[src/rtl/fetch_unit.sv]
// Instruction-fetch stage around the PC register: drives the fetch/data phase,
// computes the next PC and maintains the IF/ID pipeline register.
module fetch_unit #(
    parameter logic [31:0] NOP_INST = 32'h0000_0013,
    parameter logic [31:0] PC_STEP  = 32'd4
) (
    input  logic        clk,
    input  logic        rst,
    output logic        tick_tock,
    input  logic [31:0] pc_out,
    input  logic [31:0] mem_rdata,
    input  logic        stall,
    input  logic        redirect_valid,
    input  logic [31:0] redirect_target,
    output logic [31:0] pc_next,
    output logic [31:0] ifid_pc,
    output logic [31:0] ifid_pc_plus4,
    output logic [31:0] ifid_inst,
    output logic        ifid_valid,
    output logic [31:0] fetch_count
);

    logic        tick_q;
    logic        pend_q, pend_d;
    logic [31:0] pend_tgt_q, pend_tgt_d;
    logic [31:0] ifid_pc_q, ifid_pc_d;
    logic [31:0] ifid_pc_plus4_q, ifid_pc_plus4_d;
    logic [31:0] ifid_inst_q, ifid_inst_d;
    logic        ifid_valid_q, ifid_valid_d;
    logic [31:0] fetch_count_q, fetch_count_d;

    logic        eff_redirect;
    logic [31:0] in_target;
    logic [31:0] eff_target;
    logic [31:0] pc_seq;

    assign in_target    = {redirect_target[31:2], 2'b00};
    assign eff_redirect = redirect_valid | pend_q;
    assign eff_target   = redirect_valid ? in_target : pend_tgt_q;
    assign pc_seq       = pc_out + PC_STEP;

    always_comb begin
        pc_next = pc_seq;
        if (eff_redirect) begin
            pc_next = eff_target;
        end else if (stall) begin
            pc_next = pc_out;
        end
    end

    always_comb begin
        pend_d          = pend_q;
        pend_tgt_d      = pend_tgt_q;
        ifid_pc_d       = ifid_pc_q;
        ifid_pc_plus4_d = ifid_pc_plus4_q;
        ifid_inst_d     = ifid_inst_q;
        ifid_valid_d    = ifid_valid_q;
        fetch_count_d   = fetch_count_q;
        if (!tick_q) begin
            if (eff_redirect) begin
                // The redirect is consumed through pc_next this edge.
                pend_d       = 1'b0;
                ifid_inst_d  = NOP_INST;
                ifid_valid_d = 1'b0;
            end else if (!stall) begin
                ifid_pc_d       = pc_out;
                ifid_pc_plus4_d = pc_seq;
                ifid_inst_d     = mem_rdata;
                ifid_valid_d    = 1'b1;
                fetch_count_d   = fetch_count_q + 32'd1;
            end
        end else if (redirect_valid) begin
            // PC cannot load in the data phase, so park the target until phase 0.
            pend_d       = 1'b1;
            pend_tgt_d   = in_target;
            ifid_inst_d  = NOP_INST;
            ifid_valid_d = 1'b0;
        end
    end

    always_ff @(posedge clk or posedge rst) begin
        if (rst) begin
            tick_q          <= 1'b0;
            pend_q          <= 1'b0;
            pend_tgt_q      <= 32'd0;
            ifid_pc_q       <= 32'd0;
            ifid_pc_plus4_q <= PC_STEP;
            ifid_inst_q     <= NOP_INST;
            ifid_valid_q    <= 1'b0;
            fetch_count_q   <= 32'd0;
        end else begin
            tick_q          <= ~tick_q;
            pend_q          <= pend_d;
            pend_tgt_q      <= pend_tgt_d;
            ifid_pc_q       <= ifid_pc_d;
            ifid_pc_plus4_q <= ifid_pc_plus4_d;
            ifid_inst_q     <= ifid_inst_d;
            ifid_valid_q    <= ifid_valid_d;
            fetch_count_q   <= fetch_count_d;
        end
    end

    assign tick_tock     = tick_q;
    assign ifid_pc       = ifid_pc_q;
    assign ifid_pc_plus4 = ifid_pc_plus4_q;
    assign ifid_inst     = ifid_inst_q;
    assign ifid_valid    = ifid_valid_q;
    assign fetch_count   = fetch_count_q;

endmodule

[config.mk]
export PLATFORM = ihp-sg13g2
export DESIGN_NAME = fetch_unit
export DESIGN_NICKNAME = d
export VERILOG_FILES = /design/src/rtl/fetch_unit.sv
export SDC_FILE = /design/constraint.sdc
export NUM_CORES = 1
export LEC_CHECK = 0
export ABC_CLOCK_PERIOD_IN_PS = 3200
export BUFFER_PORTS_ARGS = -buffer_cell sg13g2_buf_4
export CAP_MARGIN = 0
export CELL_PAD_IN_SITES_DETAIL_PLACEMENT = 0
export CELL_PAD_IN_SITES_GLOBAL_PLACEMENT = 2
export CORE_ASPECT_RATIO = 0.75
export CORE_MARGIN = 17
export CORE_UTILIZATION = 31
export CTS_CLUSTER_DIAMETER = 60
export DETAILED_ROUTE_END_ITERATION = 12
export PLACE_DENSITY_LB_ADDON = 0.3
export SLEW_MARGIN = 40
export SYNTH_ARGS = -nofsm -noshare
export SYNTH_HDL_FRONTEND = slang
export SYNTH_SLANG_ARGS = --single-unit
[constraint.sdc]
create_clock -name clk -period 3.2 [get_ports clk]
set_input_delay 0 -clock clk [delete_from_list [all_inputs] [get_ports clk]]
set_output_delay 0 -clock clk [all_outputs]
set_load 0.1 [all_outputs]
==> run_results.csv, run 1 <==
group,metric,value,unit
status,status,"complete, but fails checks",
status,violations,"max-fanout violations",
finish,syn_to_final_growth,47.4,%
worst_setup_path,critPathLaunchType,"input pin",
cts,cts-root-buf,"buf_8",
die,tapCellCount,0,
die,die_w,282,um
grt,overflow,0,
die,die_h,220,um
grt,grt_max_degree,17,
worst_setup_path,path_class,"input pin to output pin",
grt,busiest_layer,"Metal2",
power_and_ir_drop,p_leak,1680,nW
finish,fill_cells,2595,
die,coreArea,44900,um2
drt,avgRoutedWirePerCell,31.5,um
cts,cts.htree.levels,5,
synthesis,avgSynthCellArea,18.8,um2
synthesis,yosysSeqAreaShare,0.550,
timing,max_freq,480,MHz
timing,relSlewSlack,0.764,
drt,viasPerCell,5.71,
drt,vias,6808,
worst_setup_path,ff2ff_setup_slack,1.35,ns
grt,metal4_usage,0,
finish,diodes,0,
die,rows,48,
cts,cts.repair.resized,0,
die,initial_core_util,0.319,
power_and_ir_drop,vdd_drop_max,3.35,mV
grt,grt_use_metal3,0.139,
drt,drc,0,
power_and_ir_drop,p_per_area,313,nW/um2
worst_hold_path,min_path_cells,4,
worst_setup_path,crit_path_start,"pc_out[6]",
cts,postCtsSetupBuffers,0,
drt,dr.pass1.iters,4,
cts,clock_sinks,161,
synthesis,synth_cells,764,
finish,finalNetCount,1293,
place,place_congestion,0.536,
timing,finClkSkew,0.00417,ns
grt,antenna_found_initial,0,
timing,period_needed,2.08,ns
timing,slew_viol_final,0,
finish,final_common_cell,"buf_4",
grt,grt_pass1_vias,7542,
worst_setup_path,arrival,2.08,ns
drt,antenna_left,0,
place,dp.cells,1044,
die,pin_count,262,
finish,layout.cells.non_filler,1192,
cts,path_clk_slew,0.03,ns
timing,hold_ws,0.184,ns
synthesis,ys_ff_latch,161,
worst_setup_path,reg2reg_to,"ifid_pc[20]",
die,die_area,62200,um2
place,port_buffers,259,
worst_setup_path,rr_worst_depth,8,
worst_hold_path,hold_class,"input pin to register",
synthesis,synth_top_area_frac,0.550,
grt,grt_usage,0.0805,
worst_setup_path,crit_fanout,8,
timing,setup_viol,0,
worst_setup_path,end_kind,"output pin",
drt,drt_wl_total,37600,um
finish,drive_gt1_frac,0.267,
worst_setup_path,crit_end,"pc_next[23]",
cts,clkLatencyLatePin,0.38,ns
run,drv_cap,0,
timing,finalSetupTns,0,ns
synthesis,synth_cell_types,30,
worst_setup_path,cp.required,3.20,ns
cts,postCtsHoldBufs,98,
place,dp_hpwl,28900,um
grt,grt_pass1_wl,56900,um
synthesis,syn_area,14300,um2
cts,clockBufferDepth,3,
drt,drt_iter0_drc,240,
synthesis,synthFlopType,"dfrbpq_1",
worst_setup_path,r2r_start,"pend_q",
synthesis,yosysTopAreaCell,"dfrbpq_1",
cts,numCtsBuffers,49,
grt,use_metal2,0.189,
timing,hold_viol,0,
synthesis,synth.area.top_cells,"dfrbpq_1, mux2_1, xor2_1",
timing,rsz0062_at_grt,"false",
synthesis,syn_nets,864,
cts,cts_tree,"built",
timing,fin_crit_sh,0.651,
timing,worstMarginPinSlew,0.592,ns
timing,fanout_violations,1,
synthesis,ys_warn_count,1,
finish,most-common-layout-cells,"buf_4, dfrbpq_1, dlygate4sd3_1, buf_1, nor2_1",
[state kept, by name, indices dropped and copies added (netlist names)]
signal,cells
ifid_valid,1
ifid_pc,32
ifid_pc_plus4,30
pend_tgt_q,32
ifid_inst,32
tick_tock,1
pend_q,1
fetch_count,32
[power by group]
group / switching (mW) / internal [mW] / total, mW
sequential: 0.0840 / 2.94 / 3.03
clock: 0.683 / 1.48 / 2.17
combinational: 0.968 / 0.453 / 1.42
[through the flow]
stage | area (um2) | util | worst slack [ns] | total power [mW]
after floorplan | 14300 | - | 0.252 | 3.99
after global placement | 18000 | 0.401 | 1.32 | 4.40
after detailed placement | 18000 | 0.401 | 1.30 | 4.40
after CTS | 21100 | 0.470 | 1.00 | 6.67
after global routing | 21100 | 0.470 | 0.852 | 6.83
final | 21100 | 0.470 | 1.12 | 6.61
[layout make-up]
class | instances | area [um2] | share of cell area
multi-input combinational | 492 | 5490 | 0.260
clock inverter | 1 | 5.44 | 0.000258
timing repair buffer | 442 | 5980 | 0.283
sequential | 161 | 7890 | 0.373
clock buffer | 49 | 1500 | 0.0712
inverter | 47 | 256 | 0.0121
[critical path, stage by stage]
cell,delay (ns)
dlygate4sd3_1,0.36
buf_4,0.12
nand4_1,0.48
nor3_2,0.43
nand4_1,0.21
xor2_1,0.15
o21ai_1,0.12
buf_4,0.20
[worst min path at each step]
stage                   from       endpoint  slack (ns)
2_1_floorplan  mem_rdata[10]  ifid_inst[10]        0.11
4_1_cts        mem_rdata[12]  ifid_inst[12]        0.14
6_report       mem_rdata[27]  ifid_inst[27]        0.18
3_5_place_dp    mem_rdata[7]   ifid_inst[7]        0.18
5_1_grt         mem_rdata[6]   ifid_inst[6]        0.16
3_3_place_gp    mem_rdata[5]   ifid_inst[5]        0.18
[cell usage after synthesis, drive strengths merged, types with 2 or more instances]
| cell type | instances |
|---|---|
| buf | 64 |
| nand4 | 16 |
| nand2 | 35 |
| a21oi | 57 |
| nor3 | 20 |
| a21o | 6 |
| and4 | 2 |
| xor2 | 39 |
| nor2b | 22 |
| nor4 | 7 |
| and3 | 4 |
| mux2 | 67 |
| a22oi | 49 |
| dfrbpq | 161 |
| nand3 | 26 |
| xnor2 | 29 |
| nor2 | 71 |
| inv | 47 |
| o21ai | 31 |
| and2 | 7 |
[per-layer routing]
metal / wire (um) / share of wire
Metal5: 7 / 0.00019
Metal4: 269 / 0.0072
Metal3: 17700 / 0.47
Metal2: 19600 / 0.52
[logic make-up after synthesis]
group,after synthesis,synth area share
xor+xnor,68,0.0689
simple gates,214,0.131
flops,161,0.550
buf+inv,111,0.0666
compound gates,143,0.0981
mux,67,0.0848
No activity file was read; power rests on OpenSTA's default activity.
==> run 2, diff against run 1 <==
--- a/config.mk
+++ b/config.mk
@@ -5,14 +5,14 @@
 export SDC_FILE = /design/constraint.sdc
 export NUM_CORES = 1
 export LEC_CHECK = 0
-export ABC_CLOCK_PERIOD_IN_PS = 3200
+export ABC_CLOCK_PERIOD_IN_PS = 2150
 export BUFFER_PORTS_ARGS = -buffer_cell sg13g2_buf_4
 export CAP_MARGIN = 0
 export CELL_PAD_IN_SITES_DETAIL_PLACEMENT = 0
 export CELL_PAD_IN_SITES_GLOBAL_PLACEMENT = 2
 export CORE_ASPECT_RATIO = 0.75
 export CORE_MARGIN = 17
-export CORE_UTILIZATION = 31
+export CORE_UTILIZATION = 35
 export CTS_CLUSTER_DIAMETER = 60
 export DETAILED_ROUTE_END_ITERATION = 12
 export PLACE_DENSITY_LB_ADDON = 0.3
==> constraint.sdc (replaced) <==
create_clock -name clk -period 2.15 [get_ports clk]
set_input_delay 0 -clock clk [delete_from_list [all_inputs] [get_ports clk]]
set_output_delay 0 -clock clk [all_outputs]
set_load 0.1 [all_outputs]
==> run_results.csv, run 2 (synthesized netlist as in run 1, its figures left out) <==
group,metric,value,unit
worst_setup_path,end_kind,"output pin",
timing,fanout_violations,1,
finish,finalNetCount,1299,
timing,finClkSkew,0.0147,ns
timing,finalSetupTns,0,ns
drt,antenna_left,0,
cts,cts-root-buf,"buf_8",
finish,layout.cells.non_filler,1198,
timing,hold_viol,0,
grt,grt_use_metal3,0.151,
worst_setup_path,slowest_delay,0.22,ns
timing,max_freq,520,MHz
timing,rsz0062_at_grt,"false",
cts,clkLatencyLatePin,0.38,ns
drt,dr_wl_metal4,251,um
place,dp.cells,1051,
drt,dr.pass1.iters,4,
die,die_w,268,um
timing,worstMarginPinSlew,0.415,ns
grt,grt_usage,0.0852,
finish,most-common-layout-cells,"buf_4, dfrbpq_1, dlygate4sd3_1, buf_1, nor2_1",
worst_hold_path,hold_class,"input pin to async pin",
grt,grt_pass1_wl,54500,um
cts,cts_tree,"built",
worst_setup_path,cp.required,2.15,ns
finish,syn_to_final_growth,47.7,%
power_and_ir_drop,p_leak,1350,nW
worst_setup_path,worst_path_most_repeated_cell,"buf_1",
timing,worst_slack,0.227,ns
place,place_congestion,0.550,
worst_setup_path,path_class,"register to output pin",
place,dp_slack,0.508,ns
cts,cts.repair.resized,0,
drt,viasPerCell,5.63,
timing,period_needed,1.92,ns
die,pin_count,262,
drt,drc,0,
die,rows,45,
grt,overflow,0,
cts,cts.htree.levels,5,
drt,drt_wl_total,36400,um
worst_setup_path,cp_cell_sequence,"buf_2, nor2_1, nand2_1, buf_1, buf_1, buf_1, o21ai_1, buf_4",
cts,numCtsBuffers,49,
run,drv_cap,0,
worst_setup_path,critPathLaunchType,"register",
die,die_h,209,um
worst_setup_path,cp_slowest_cell,"dfrbpq_1",
drt,metal2_length,18600,um
cts,clockBufferDepth,3,
timing,slew_viol_final,0,
die,coreArea,39700,um2
power_and_ir_drop,vdd_drop_max,5.14,mV
finish,drive_gt1_frac,0.268,
grt,antenna_found_initial,0,
finish,fill_cells,2144,
cts,clock_sinks,161,
worst_setup_path,arrival,1.92,ns
status,violations,"max-fanout violations",
worst_setup_path,crit_fanout,8,
drt,wl_metal3,17600,um
grt,busiest_layer,"Metal2",
power_and_ir_drop,p_per_area,465,nW/um2
grt,use_metal2,0.194,
grt,grt_max_degree,17,
finish,diodes,0,
cts,path_clk_slew,0.03,ns
die,die_area,56000,um2
finish,final_common_cell,"buf_4",
grt,grt_pass1_vias,7444,
status,status,"complete, but fails checks",
timing,setup_viol,0,
timing,fin_crit_sh,0.894,
drt,drt_iter0_drc,210,
drt,vias,6744,
die,initial_core_util,0.361,
place,dp_hpwl,28400,um
grt,metal4_usage,0,
drt,avgRoutedWirePerCell,30.4,um
timing,relSlewSlack,0.835,
place,port_buffers,259,
die,tapCellCount,0,
run 2: critical path: cells and delay by family (launching register included):
kind                   cells  cell delay [ns]
buffers and inverters      5             0.91
AND/OR/NAND/NOR            2             0.28
flip-flops                 1             0.22
AO/OA/AOI/OAI              1             0.14
run 2: stage by stage:
stage          utilization  power, mW  hold WS (ns)  instance area, um2
3_5_place_dp         0.455       6.54         0.178               18100
2_1_floorplan            -       5.92         0.111               14300
6_report             0.533       9.84        0.0382               21200
4_1_cts              0.533       9.91        0.0466               21200
5_1_grt              0.533       10.1        0.0174               21200
3_3_place_gp         0.455       6.54         0.177               18100
run 2: cell type report:
cell class	count	area [um2]	area share
Inverter	47	258	0.0122
Clock inverter	1	5.44	0.000257
Timing Repair Buffer	448	6020	0.284
Clock buffer	49	1500	0.0711
Multi-Input combinational cell	492	5490	0.259
Sequential cell	161	7890	0.373
run 2: power by group:
part	internal (mW)	total, mW	switching [mW]
clock	2.21	3.23	1.02
sequential	4.38	4.51	0.131
combinational	0.674	2.11	1.43
run 2: per-layer routing:
metal   vias up  part of all wire
Metal5        -                 0
Metal3       48              0.48
Metal2     3089              0.51
Metal1     3607                 -
Metal4        0            0.0069
run 2: final timing paths:
path	startpoint	endpoint	slack, ns	depth (start not counted)
setup / recovery	pend_q	pc_next[17]	0.23	8
min in group clk	mem_rdata[8]	ifid_inst[8]	0.18	4
hold reg to reg	pend_tgt_q[0]	pend_tgt_q[0]	0.27	1
hold / removal	rst	pend_tgt_q[6]	0.04	3
setup reg to reg	pend_q	ifid_inst[22]	0.54	9
max in group asynchronous	rst	ifid_pc_plus4[27]	1.55	5
run 2: timing repair:
action,4_1_cts,5_1_grt
hold endpoints to repair,125,0
setup endpoints to repair,0,0
hold buffers,97,0
setup buffers,0,0
==> run 3, diff against run 2 <==
--- a/config.mk
+++ b/config.mk
@@ -13,6 +13,7 @@
 export CORE_ASPECT_RATIO = 0.75
 export CORE_MARGIN = 17
 export CORE_UTILIZATION = 35
+export CTS_BUF_LIST = sg13g2_buf_4
 export CTS_CLUSTER_DIAMETER = 60
 export DETAILED_ROUTE_END_ITERATION = 12
 export PLACE_DENSITY_LB_ADDON = 0.3
==> run_results.csv, run 3 (synthesized netlist as in run 1, its figures left out) <==
group,metric,value,unit
worst_setup_path,end_kind,"output pin",
die,tapCellCount,0,
cts,path_clk_slew,0.05,ns
timing,max_freq,532,MHz
run,drv_cap,0,
die,die_area,56000,um2
finish,diodes,0,
worst_setup_path,cp_slowest_cell,"dfrbpq_1",
worst_setup_path,cp.required,2.15,ns
finish,post-route-util,0.514,
place,port_buffers,259,
cts,clockBufferDepth,3,
timing,slew_viol_final,0,
cts,clkLatencyLatePin,0.39,ns
finish,final_common_cell,"buf_4",
drt,wl_metal3,17700,um
grt,grt_max_degree,17,
drt,viasPerCell,5.66,
drt,metal2_length,18500,um
cts,postCtsSetupBuffers,0,
finish,drive_gt1_frac,0.269,
drt,dr_wl_metal4,266,um
finish,most-common-layout-cells,"buf_4, dfrbpq_1, dlygate4sd3_1, buf_1, nor2_1",
grt,grt_usage,0.0846,
die,die_w,268,um
die,die_h,209,um
finish,finalNetCount,1300,
finish,fill_cells,2208,
worst_setup_path,crit_cells,8,
die,coreArea,39700,um2
timing,fin_crit_sh,0.875,
die,initial_core_util,0.361,
die,pin_count,262,
finish,syn_to_final_growth,42.3,%
drt,drc,0,
timing,finalSetupTns,0,ns
cts,cts-root-buf,"buf_4",
worst_setup_path,critPathLaunchType,"register",
worst_setup_path,arrival,1.88,ns
drt,drt_wl_total,36400,um
grt,overflow,0,
timing,worst_slack,0.269,ns
power_and_ir_drop,vdd_drop_max,4.93,mV
cts,clock_sinks,161,
place,place_congestion,0.550,
grt,antenna_found_initial,0,
drt,vias,6782,
worst_setup_path,rr_worst_depth,9,
grt,grt_pass1_vias,7449,
worst_setup_path,worst_path_dominant_cell_family,"buffers and inverters",
finish,multi_input_area,5490,um2
timing,setup_viol,0,
drt,avgRoutedWirePerCell,30.4,um
cts,numCtsBuffers,49,
timing,worstMarginPinSlew,0.423,ns
timing,rsz0062_at_grt,"false",
status,status,"complete, but fails checks",
drt,dr.pass1.iters,4,
timing,period_needed,1.88,ns
finish,seqCellArea,7890,um2
power_and_ir_drop,p_leak,1370,nW
status,violations,"max-fanout violations",
timing,hold_viol,0,
power_and_ir_drop,total_power,8.21,mW
power_and_ir_drop,p_per_area,403,nW/um2
worst_setup_path,crit_fanout,8,
place,dp_slack,0.508,ns
cts,cts_tree,"built",
worst_hold_path,hold_class,"input pin to async pin",
timing,fanout_violations,1,
timing,relSlewSlack,0.831,
finish,layout.cells.non_filler,1199,
worst_setup_path,worst-path-buf-inv,5,
cts,cts.htree.levels,5,
place,dp_hpwl,28400,um
worst_setup_path,path_class,"register to output pin",
grt,grt_pass1_wl,54400,um
place,dp.cells,1051,
worst_setup_path,cp_cell_sequence,"buf_2, nor2_1, nand2_1, buf_2, buf_1, buf_1, o21ai_1, buf_4",
drt,drt_iter0_drc,180,
timing,finClkSkew,0.00761,ns
worst_setup_path,slowest_delay,0.23,ns
die,rows,45,
drt,antenna_left,0,
## run 3: changes by cell type in the layout (fill, tap and decap cells not counted), sizes merged
cell,before,now
dlygate4sd3,97,98
## run 3: what timing repair did
item	in CTS	in global routing
hold buffers	98	0
setup endpoints to repair	0	6
hold endpoints to repair	126	0
resized for setup	0	1
## run 3: report_power, final
part	switching, mW	total, mW	internal (mW)
registers	0.130	4.49	4.36
logic	1.43	2.11	0.675
clock network	0.774	1.61	0.834
## run 3: final cells by class
cell class | instances | area share
Clock buffer | 49 | 0.0349
Inverter | 47 | 0.0126
Timing Repair Buffer | 449 | 0.296
Multi-Input combinational cell | 492 | 0.269
Clock inverter | 1 | 0.000267
Sequential cell | 161 | 0.387
## run 3: final timing paths
check,startpoint,slack [ns],endpoint
max in group asynchronous,rst,1.57,ifid_pc_plus4[27]
min,rst,0.02,pend_tgt_q[4]
max,pend_q,0.27,pc_next[17]
max reg2reg,pend_q,0.53,ifid_inst[15]
min in group clk,mem_rdata[8],0.17,ifid_inst[8]
min reg2reg,pend_tgt_q[0],0.28,pend_tgt_q[0]
## run 3: worst register-to-register path: cells and delay by family (launching register included)
family,cells,stage delay [ns]
buffers and inverters,5,0.81
and+or+nand+nor,3,0.36
DFF,1,0.23
AOI/OAI and AO/OA,1,0.10
## run 3: metrics by stage
stage               hold slack (ns)  cell area [um2]
floorplan                     0.111            14300
global placement              0.177            18100
detailed placement            0.178            18100
CTS                          0.0263            20400
global route                 0.0107            20400
finish                       0.0173            20400
## run 3: layer usage
| layer | track usage | vias to the layer above | part of all wire |
|---|---|---|---|
| Metal1 | - | 3597 | - |
| Metal2 | 0.191 | 3129 | 0.51 |
| Metal3 | 0.151 | 54 | 0.48 |
| Metal4 | 0 | 2 | 0.0073 |
| Metal5 | 0 | - | 0.0013 |
